<file path="config.mk">
export PLATFORM = asap7
export DESIGN_NAME = keypad_encoder
export DESIGN_NICKNAME = d
export VERILOG_FILES = /design/src/rtl/keypad_encoder.sv
export SDC_FILE = /design/constraint.sdc
export NUM_CORES = 1
export LEC_CHECK = 0
export BUFFER_PORTS_ARGS = -buffer_cell BUFx2_ASAP7_75t_R
export CAP_MARGIN = 10
export CORE_MARGIN = 1
export CORE_UTILIZATION = 28
export CORNER = BC
export DETAILED_ROUTE_END_ITERATION = 10
export PLACE_DENSITY_LB_ADDON = 0.1
export SLEW_MARGIN = 20
export SYNTH_ARGS = -nofsm -noshare
export SYNTH_HDL_FRONTEND = slang
export SYNTH_SLANG_ARGS = --single-unit
</file>
<file path="constraint.sdc">
# times in ps, capacitances in fF
create_clock -name clock -period 300 [get_ports clock]
set_input_delay 15 -clock clock [delete_from_list [all_inputs] [get_ports clock]]
set_output_delay 15 -clock clock [all_outputs]
set_load 0.5 [all_outputs]
</file>
<file path="src/rtl/keypad_encoder.sv">
// 4x4 active-low matrix keypad scanner with debounce; encodes accepted keys
// onto the feeder keyboard interface (digit strobe/value, option strobe/code).
module keypad_encoder #(
    parameter int SCAN_DIV       = 50000,
    parameter int DEBOUNCE_TICKS = 10
) (
    input  logic       clock,
    input  logic       reset,
    input  logic [3:0] keypad_row,
    output logic [3:0] keypad_col,
    output logic [3:0] keyboard_digit,
    output logic       digit_enable,
    output logic [2:0] keyboard_option,
    output logic       option_enable,
    output logic       key_held
);

    localparam int TW = (SCAN_DIV > 1) ? $clog2(SCAN_DIV) : 1;
    localparam int CW = $clog2(DEBOUNCE_TICKS + 1);

    typedef enum logic [2:0] {SCAN, DEBOUNCE, PRESSED, HELD, RELEASE} state_e;
    typedef enum logic [1:0] {KEY_NONE, KEY_DIGIT, KEY_OPTION} key_kind_e;

    typedef struct packed {
        key_kind_e  kind;
        logic [3:0] digit;
        logic [2:0] option;
    } key_code_t;

    state_e        state, next_state;
    logic [TW-1:0] tick_cnt;
    logic          tick;
    logic [CW-1:0] cnt, cnt_next, cnt_inc;
    logic [3:0]    row_meta, row_sync;
    logic [1:0]    col_idx, key_row, low_row, press_row;
    logic          any_low, latch, rotate;
    key_code_t     code;

    // Row/column position to keypad legend.
    function automatic key_code_t decode(input logic [1:0] row, input logic [1:0] col);
        key_code_t k;
        k = '{kind: KEY_NONE, digit: 4'd0, option: 3'd0};
        if (col == 2'd3) begin
            k.kind   = KEY_OPTION;
            k.option = {1'b0, row} + 3'd1;
        end else if (row != 2'd3) begin
            k.kind  = KEY_DIGIT;
            k.digit = {2'b00, row} * 4'd3 + {2'b00, col} + 4'd1;
        end else if (col == 2'd0) begin
            k.kind = KEY_OPTION;
        end else if (col == 2'd1) begin
            k.kind = KEY_DIGIT;
        end
        return k;
    endfunction

    // NOTE: sequential state uses non-blocking assignments so every flop samples pre-edge values.
    always_ff @(posedge clock or posedge reset) begin
        if (reset) begin
            row_meta <= 4'hF;
            row_sync <= 4'hF;
        end else begin
            row_meta <= keypad_row;
            row_sync <= row_meta;
        end
    end

    always_ff @(posedge clock or posedge reset) begin
        if (reset)     tick_cnt <= '0;
        else if (tick) tick_cnt <= '0;
        else           tick_cnt <= tick_cnt + TW'(1);
    end

    assign tick    = (tick_cnt == TW'(SCAN_DIV - 1));
    assign any_low = ~&row_sync;
    assign low_row = !row_sync[0] ? 2'd0 : !row_sync[1] ? 2'd1 : !row_sync[2] ? 2'd2 : 2'd3;
    assign cnt_inc = cnt + CW'(1);
    assign press_row  = latch ? low_row : key_row;
    assign code       = decode(press_row, col_idx);
    assign keypad_col = ~(4'b0001 << col_idx);

    // NOTE: every combinational output gets a default first so no latch is inferred.
    always_comb begin
        next_state = state;
        cnt_next   = cnt;
        latch      = 1'b0;
        rotate     = 1'b0;
        case (state)
            SCAN: if (tick) begin
                if (any_low) begin
                    latch      = 1'b1;
                    cnt_next   = CW'(1);
                    next_state = (DEBOUNCE_TICKS == 1) ? PRESSED : DEBOUNCE;
                end else begin
                    rotate = 1'b1;
                end
            end
            DEBOUNCE: if (tick) begin
                if (any_low && low_row == key_row) begin
                    if (cnt_inc == CW'(DEBOUNCE_TICKS)) next_state = PRESSED;
                    else                                cnt_next   = cnt_inc;
                end else begin
                    next_state = SCAN;
                end
            end
            PRESSED: next_state = HELD;
            HELD: if (tick && row_sync[key_row]) begin
                cnt_next   = CW'(1);
                next_state = (DEBOUNCE_TICKS == 1) ? SCAN : RELEASE;
            end
            RELEASE: if (tick) begin
                if (!row_sync[key_row])                  next_state = HELD;
                else if (cnt_inc == CW'(DEBOUNCE_TICKS)) next_state = SCAN;
                else                                     cnt_next   = cnt_inc;
            end
            default: next_state = SCAN;
        endcase
    end

    always_ff @(posedge clock or posedge reset) begin
        if (reset) begin
            state   <= SCAN;
            cnt     <= '0;
            col_idx <= 2'd0;
            key_row <= 2'd0;
        end else begin
            state <= next_state;
            cnt   <= cnt_next;
            if (rotate) col_idx <= col_idx + 2'd1;
            if (latch)  key_row <= low_row;
        end
    end

    // Strobe and data register together so the value is valid while the strobe is high.
    always_ff @(posedge clock or posedge reset) begin
        if (reset) begin
            keyboard_digit  <= 4'd0;
            keyboard_option <= 3'd0;
            digit_enable    <= 1'b0;
            option_enable   <= 1'b0;
            key_held        <= 1'b0;
        end else begin
            digit_enable  <= 1'b0;
            option_enable <= 1'b0;
            if (next_state == PRESSED) begin
                if (code.kind == KEY_DIGIT) begin
                    digit_enable   <= 1'b1;
                    keyboard_digit <= code.digit;
                end else if (code.kind == KEY_OPTION) begin
                    option_enable   <= 1'b1;
                    keyboard_option <= code.option;
                end
            end
            if (state == PRESSED)
                key_held <= 1'b1;
            else if ((state == HELD || state == RELEASE) && next_state == SCAN)
                key_held <= 1'b0;
        end
    end

endmodule

</file>
==> reports/results.ini, run 1 <==
[status]
run_status=completed

[floorplan]
floorplan.core_area_um2=136.0
placement_rows=43
fp.dieH_um=13.78
floorplan.initialDensity_pct=28.57
dieWidth_um=13.78
die-area_um2=189.9
floorplan.io_pins=20

[sta]
tightest_pin_transition_ps=121.3
rsz_0062_raised_after_global_routing=no
timing.fmax_mhz=3686
final.setup.tns_ps=0
final_period_minus_worst_setup_slack_ps=271.3
final_critical_path_setup_slack_ps=28.67
timing.final.hold_violations=0
timing.clock.skew_ps=2.895
timing.final.crit_share_pct=90.44
timing_max_transition_violations_final=0
slew_headroom_pct=62.08
setup-violations-final=0
whs_ps=3.266

[clock_network]
tritoncts.num_buffers=5
cts_tree=done
postCtsSetupRepairBufs=0
clock_tree.buffer_depth=2
cts_hold_buffers=13
ctsHtreeMaxLevel=2
post_cts_resized=0
cts_root_buf=BUFx4_ASAP7_75t_R
reg_clk_slew_reported_paths_ps=19
cts_num_sinks=45
worst_skew_pair.late_latency_ps=44

[logic_synthesis]
ys.warnings.count=1
yosys.area.top_type=DFFASRHQNx1_ASAP7_75t_R
yosys_register_bits=45
synthesis.area_um2=38.87
yosys.cell_count.top_type=DFFASRHQNx1_ASAP7_75t_R
yosys-top-cells-area=DFFASRHQNx1_ASAP7_75t_R 44%, INVx1_ASAP7_75t_R 4.7%, AND2x2_ASAP7_75t_R 4.3%
post_synth_most_frequent_cells=45 x DFFASRHQNx1_ASAP7_75t_R, 42 x INVx1_ASAP7_75t_R, 19 x AND2x2_ASAP7_75t_R
async_reset_ff_share_pct=100.0
synth.avg_cell_area_um2=0.1434
netlist.area_leader.share_pct=43.89
synthesized_instance_count=271
yosys.cell_types.count=35
yosys_most_used_dff=DFFASRHQNx1_ASAP7_75t_R
ys_seq_area_share_pct=43.89

[power]
pwr_density_cell_nw_per_um2=6282
power.switching_mw=0.09344
worst_ir_drop_vdd_mv=2.177
power_leakage_nw=22.81
clkPwrFrac_pct=44.2
internal_power_mw=0.1961
power.share.combinational_pct=7.6
power.share.sequential_pct=48.2
switching_share_pct=32.27

[placement]
dp_worst_setup_slack_ps=30.58
routability_congestion=0.5368
placed_cell_area_um2=44.41
placement.io_buffers=19
detailed_place_hpwl_um=541.7

[finish]
fin_util_pct=33.89
flow.area_growth_from_synthesis_pct=18.61
stdcell_area_um2=46.10
insertedDiodeCount=0
final_layout_size_suffix_gt1_share_pct=31.43
final_nets=355

[route]
viasPerCell=6.135
num_vias=2675
ant_nets=0
drt_pass1_iterations=2
number_of_design_rule_violations_left_after_detail_routing=0
wl_per_cell_um=1.711
routed_wl_um=746
detail_route.iter0.violations=40

[global_routing]
via_count_of_the_first_global_routing_pass=2490
grt_overflow=0
global_route.usage.total_pct=5.031
grt_max_degree=30
grt_pass1_wl_um=1232

[worst_setup_path]
critPathLaunchType=flip-flop
critical_path_required_ps=331
critical_path.max_fanout=9
timing_worst_setup_path_type=flip-flop to flip-flop
cp_data_arrival_time_ps=303
worstSetupEndpointType=flip-flop

[flow_run]
max_cap_violations=0

[hold_path]
timing.hold.worst.class=input port to flip-flop

-- cell families after synthesis --
family,share of synthesized area [%]
xor+xnor,5.814
simple gates,26.03
compound gates,17.74
flops,43.89
other cells,0.1125
buf+inv,6.414
-- power groups by stage --
stage                     clock, mW  sequential, mW  combinational (mW)
final                         0.128           0.140              0.0220
after global routing          0.139           0.140              0.0237
after floorplan                   0           0.144              0.0145
after CTS                     0.132           0.140              0.0220
after global placement            0           0.144              0.0184
after detailed placement          0           0.144              0.0184
-- state kept, by name, summed over array words and instances, names as in the netlist --
| register | flops |
|---|---|
| digit_enable | 1 |
| row_sync | 4 |
| key_row | 2 |
| cnt | 4 |
| state | 3 |
| col_idx | 2 |
| keyboard_option | 3 |
| keyboard_digit | 4 |
| option_enable | 1 |
| key_held | 1 |
| row_meta | 4 |
| tick_cnt | 16 |
-- per-layer routing --
metal / track usage (%) / wire, µm / vias up
M1: - / - / 1035
M2: 11.96 / 349 / 1553
M3: 9.522 / 349 / 76
M4: 1.843 / 36 / 11
M5: 1.297 / 11 / 0
M6: 0 / 0 / 0
M7: 0 / 0 / -
-- cell usage in the layout, fill, tap and decap left out, types with 3 or more instances in the layout --
cell	count
AO21x1_ASAP7_75t_R	11
AND3x1_ASAP7_75t_R	15
XNOR2x2_ASAP7_75t_R	10
BUFx2_ASAP7_75t_R	34
XOR2x2_ASAP7_75t_R	3
OR2x2_ASAP7_75t_R	11
OR5x1_ASAP7_75t_R	3
DFFASRHQNx1_ASAP7_75t_R	45
OA21x2_ASAP7_75t_R	10
AND5x1_ASAP7_75t_R	3
TIEHIx1_ASAP7_75t_R	45
NAND2x1_ASAP7_75t_R	10
AO221x1_ASAP7_75t_R	3
NOR2x1_ASAP7_75t_R	14
BUFx4_ASAP7_75t_R	5
AND4x1_ASAP7_75t_R	7
OA211x2_ASAP7_75t_R	5
AO32x1_ASAP7_75t_R	4
AOI211x1_ASAP7_75t_R	8
OR3x1_ASAP7_75t_R	11
OAI21x1_ASAP7_75t_R	5
OR4x1_ASAP7_75t_R	8
INVx1_ASAP7_75t_R	42
AND2x2_ASAP7_75t_R	19
-- through the flow --
stage / total power, mW / cells
floorplan: 0.1583 / 315
CTS: 0.2936 / 436
global route: 0.3028 / 436
global placement: 0.1623 / 415
detailed placement: 0.1623 / 415
finish: 0.2896 / 436
-- layout make-up --
type,instances,area (µm²)
Fill cell,681,89.94
Clock inverter,1,0.08748
Inverter,43,1.895
Timing Repair Buffer,35,2.654
Sequential cell,45,17.06
Tap cell,86,2.508
Clock buffer,7,0.6561
Multi-Input combinational cell,174,19.27
Tie cell,45,1.968
-- worst max-delay path: stages (launching register included) --
cell                     delay, ps
DFFASRHQNx1_ASAP7_75t_R         56
OR4x1_ASAP7_75t_R               41
INVx1_ASAP7_75t_R               13
AND4x1_ASAP7_75t_R              48
AO21x1_ASAP7_75t_R              26
AND2x2_ASAP7_75t_R              23
INVx2_ASAP7_75t_R               13
NAND2x1_ASAP7_75t_R             15
OA211x2_ASAP7_75t_R             21
-- path summary, 6_finish.rpt --
kind / slack (ps) / startpoint / end / depth (start not counted)
worst max-delay path: 29 / tick_cnt[0]$_DFF_PP0_ / digit_enable$_DFF_PP0_ / 8
worst min-delay path: 3 / keypad_row[2] / row_meta[2]$_DFF_PP1_ / 4
worst max register to register: 29 / tick_cnt[0]$_DFF_PP0_ / digit_enable$_DFF_PP0_ / 8
worst min register to register: 30 / row_meta[2]$_DFF_PP1_ / row_sync[2]$_DFF_PP1_ / 1
max in group asynchronous: 215 / reset / row_meta[0]$_DFF_PP1_ / 4
min in group asynchronous: 8 / reset / cnt[0]$_DFFE_PP0P_ / 3
No activity file was read; power rests on OpenSTA's default activity.
==> run 2, diff against run 1 <==
BUFFER_PORTS_ARGS = default   (was -buffer_cell BUFx2_ASAP7_75t_R)
DONT_BUFFER_PORTS = 1   (was default)
==> run 2 against run 1 <==
Flip-flop and latch count is the same. Clock power about the same. Hold slack improved by 0.79 ps. Clock skew down 0.28 ps.
==> reports/results.ini, run 2 (synthesis results as in run 1) <==
[sta]
final_critical_path_setup_slack_ps=31.09  ; +2.422 ps
whs_ps=4.056  ; +0.7907 ps
rsz_0062_raised_after_global_routing=no
timing.final.crit_share_pct=89.64  ; -0.81 points
tightest_pin_transition_ps=155.9  ; +34.56 ps
slew_headroom_pct=51.28  ; -11 points
timing_max_transition_violations_final=0  ; unchanged
final.setup.tns_ps=0  ; unchanged
setup-violations-final=0  ; unchanged
final_period_minus_worst_setup_slack_ps=268.9  ; -2.422 ps
timing.final.hold_violations=0  ; unchanged
timing.clock.skew_ps=2.618  ; -0.2773 ps
timing.fmax_mhz=3719  ; +0.90%

[clock_network]
worst_skew_pair.late_latency_ps=44  ; about the same
reg_clk_slew_reported_paths_ps=18  ; about the same
clock_tree.buffer_depth=2  ; unchanged
cts_tree=done
ctsHtreeMaxLevel=2  ; unchanged
cts_num_sinks=45  ; unchanged
tritoncts.num_buffers=5  ; unchanged
cts_root_buf=BUFx4_ASAP7_75t_R

[flow_run]
max_cap_violations=0  ; unchanged

[placement]
numPlacedInstances=398  ; -4.1%
placement.io_buffers=0  ; -19
detailed_place_hpwl_um=557.6  ; +2.9%
routability_congestion=0.5483  ; +2.1%
dp_worst_setup_slack_ps=34.22  ; +3.639 ps

[power]
power.switching_mw=0.08802  ; -5.8%
switching_share_pct=30.10  ; -2.2 points
power.share.combinational_pct=7.3  ; -0.3 points
internal_power_mw=0.2044  ; +4.2%
worst_ir_drop_vdd_mv=2.695  ; +24%
pwr_density_cell_nw_per_um2=6479  ; +3.1%
clkPwrFrac_pct=44.9  ; +0.7 points
power.share.sequential_pct=47.8  ; -0.4 points
power_leakage_nw=21.93  ; -3.9%

[worst_setup_path]
crit_path_end=key_held$_DFFE_PP0P_
timing_worst_setup_path_type=flip-flop to flip-flop
cp_data_arrival_time_ps=299  ; -4 ps
critPathLaunch=tick_cnt[1]$_DFF_PP0_
r2r_start=tick_cnt[1]$_DFF_PP0_
critPathLaunchType=flip-flop
reg2reg_setup_slack_ps=31  ; +2 ps
timing.rr.end=key_held$_DFFE_PP0P_
critical_path.max_fanout=9  ; unchanged
worstSetupEndpointType=flip-flop
path_depth_of_the_worst_reg2reg_path=8  ; unchanged
critical_path_required_ps=330  ; about the same

[floorplan]
placement_rows=43  ; unchanged
dieWidth_um=13.78  ; unchanged
fp.dieH_um=13.78  ; unchanged
floorplan.core_area_um2=136.0  ; unchanged
die-area_um2=189.9  ; unchanged
floorplan.initialDensity_pct=28.57  ; unchanged
floorplan.io_pins=20  ; unchanged

[route]
wl_per_cell_um=1.787  ; +4.4%
number_of_design_rule_violations_left_after_detail_routing=0  ; unchanged
detail_route.iter0.violations=78  ; +95%
num_vias=2630  ; -1.7%
ant_nets=0  ; unchanged
drt_pass1_iterations=4  ; +2
viasPerCell=6.232  ; +1.6%
routed_wl_um=754  ; +1.1%

[global_routing]
grt_overflow=0  ; unchanged
grt_max_degree=25  ; -17%
via_count_of_the_first_global_routing_pass=2410  ; -3.2%
grt_pass1_wl_um=1231  ; about the same
global_route.usage.total_pct=5.053  ; +0.022 points

[finish]
finished_layout_cells=422  ; -3.2%
insertedDiodeCount=0  ; unchanged
final_layout_size_suffix_gt1_share_pct=28.57  ; -2.9 points
largest_register_ff_count=16  ; unchanged
regMostFlops=tick_cnt
seq_area_um2=17.06  ; unchanged
flow.area_growth_from_synthesis_pct=16.13
area_of_combinational_cells_with_multiple_inputs_um2=19.27  ; unchanged
most-common-layout-cells=45 x DFFASRHQNx1_ASAP7_75t_R, 45 x TIEHIx1_ASAP7_75t_R, 42 x INVx1_ASAP7_75t_R
fin_util_pct=33.18  ; -0.71 points
final_nets=342  ; -3.7%
final.fill_count=663  ; -2.6%

[hold_path]
worstHoldPathCells=4  ; unchanged
hold_start=keypad_row[1]
timing.hold.worst.class=input port to flip-flop

[status]
run_status=completed

run 2: layout make-up:
cell class,instances,share of cell area (%)
Sequential cell,45,37.79
Timing Repair Buffer,22,3.714
Tie cell,45,4.360
Clock buffer,7,1.680
Inverter,43,4.199
Multi-Input combinational cell,174,42.70
Tap cell,86,5.556
run 2: power groups by stage:
stage,Sequential [mW],Combinational [mW],Clock (mW)
final,0.140,0.0214,0.131
after floorplan,0.144,0.0145,0
after global placement,0.144,0.0165,0
after global routing,0.140,0.0230,0.144
after CTS,0.140,0.0213,0.136
after detailed placement,0.144,0.0165,0
run 2: critical path, cell delays in order, from the launching register on:
cell and delay, ps:
DFFASRHQNx1_ASAP7_75t_R 53, OR4x1_ASAP7_75t_R 40, INVx1_ASAP7_75t_R 13, AND4x1_ASAP7_75t_R 50
BUFx3_ASAP7_75t_R 25, AO31x2_ASAP7_75t_R 16, AO32x1_ASAP7_75t_R 20, OR2x2_ASAP7_75t_R 17
AO221x1_ASAP7_75t_R 19
run 2: worst min path at each step:
stage	end	slack, ps
5_1_grt	row_meta[3]$_DFF_PP1_	1
3_5_place_dp	row_meta[0]$_DFF_PP1_	5
2_1_floorplan	row_meta[0]$_DFF_PP1_	5
4_1_cts	row_meta[2]$_DFF_PP1_	2
3_3_place_gp	row_meta[3]$_DFF_PP1_	5
6_report	row_meta[1]$_DFF_PP1_	4
run 2: per-layer routing:
| metal | part of all wire [%] | wire length [µm] | global-route usage, % |
|---|---|---|---|
| M6 | 0 | 0 | 0 |
| M5 | 1.6 | 12 | 1.254 |
| M2 | 46 | 346 | 11.98 |
| M3 | 47 | 355 | 9.443 |
| M7 | 0 | 0 | 0 |
| M4 | 5.3 | 40 | 2.092 |
run 2: per-stage QoR:
stage	total power [mW]	area [µm²]
2_1_floorplan	0.1583	40.79
3_3_place_gp	0.1605	43.14
3_5_place_dp	0.1605	43.14
4_1_cts	0.2975	45.14
5_1_grt	0.3064	45.14
6_report	0.2924	45.14
run 2: what timing repair did:
action,4_1_cts,5_1_grt
hold endpoints to repair,17,0
hold buffers,17,0
setup buffers,0,0
gates resized for setup,0,0
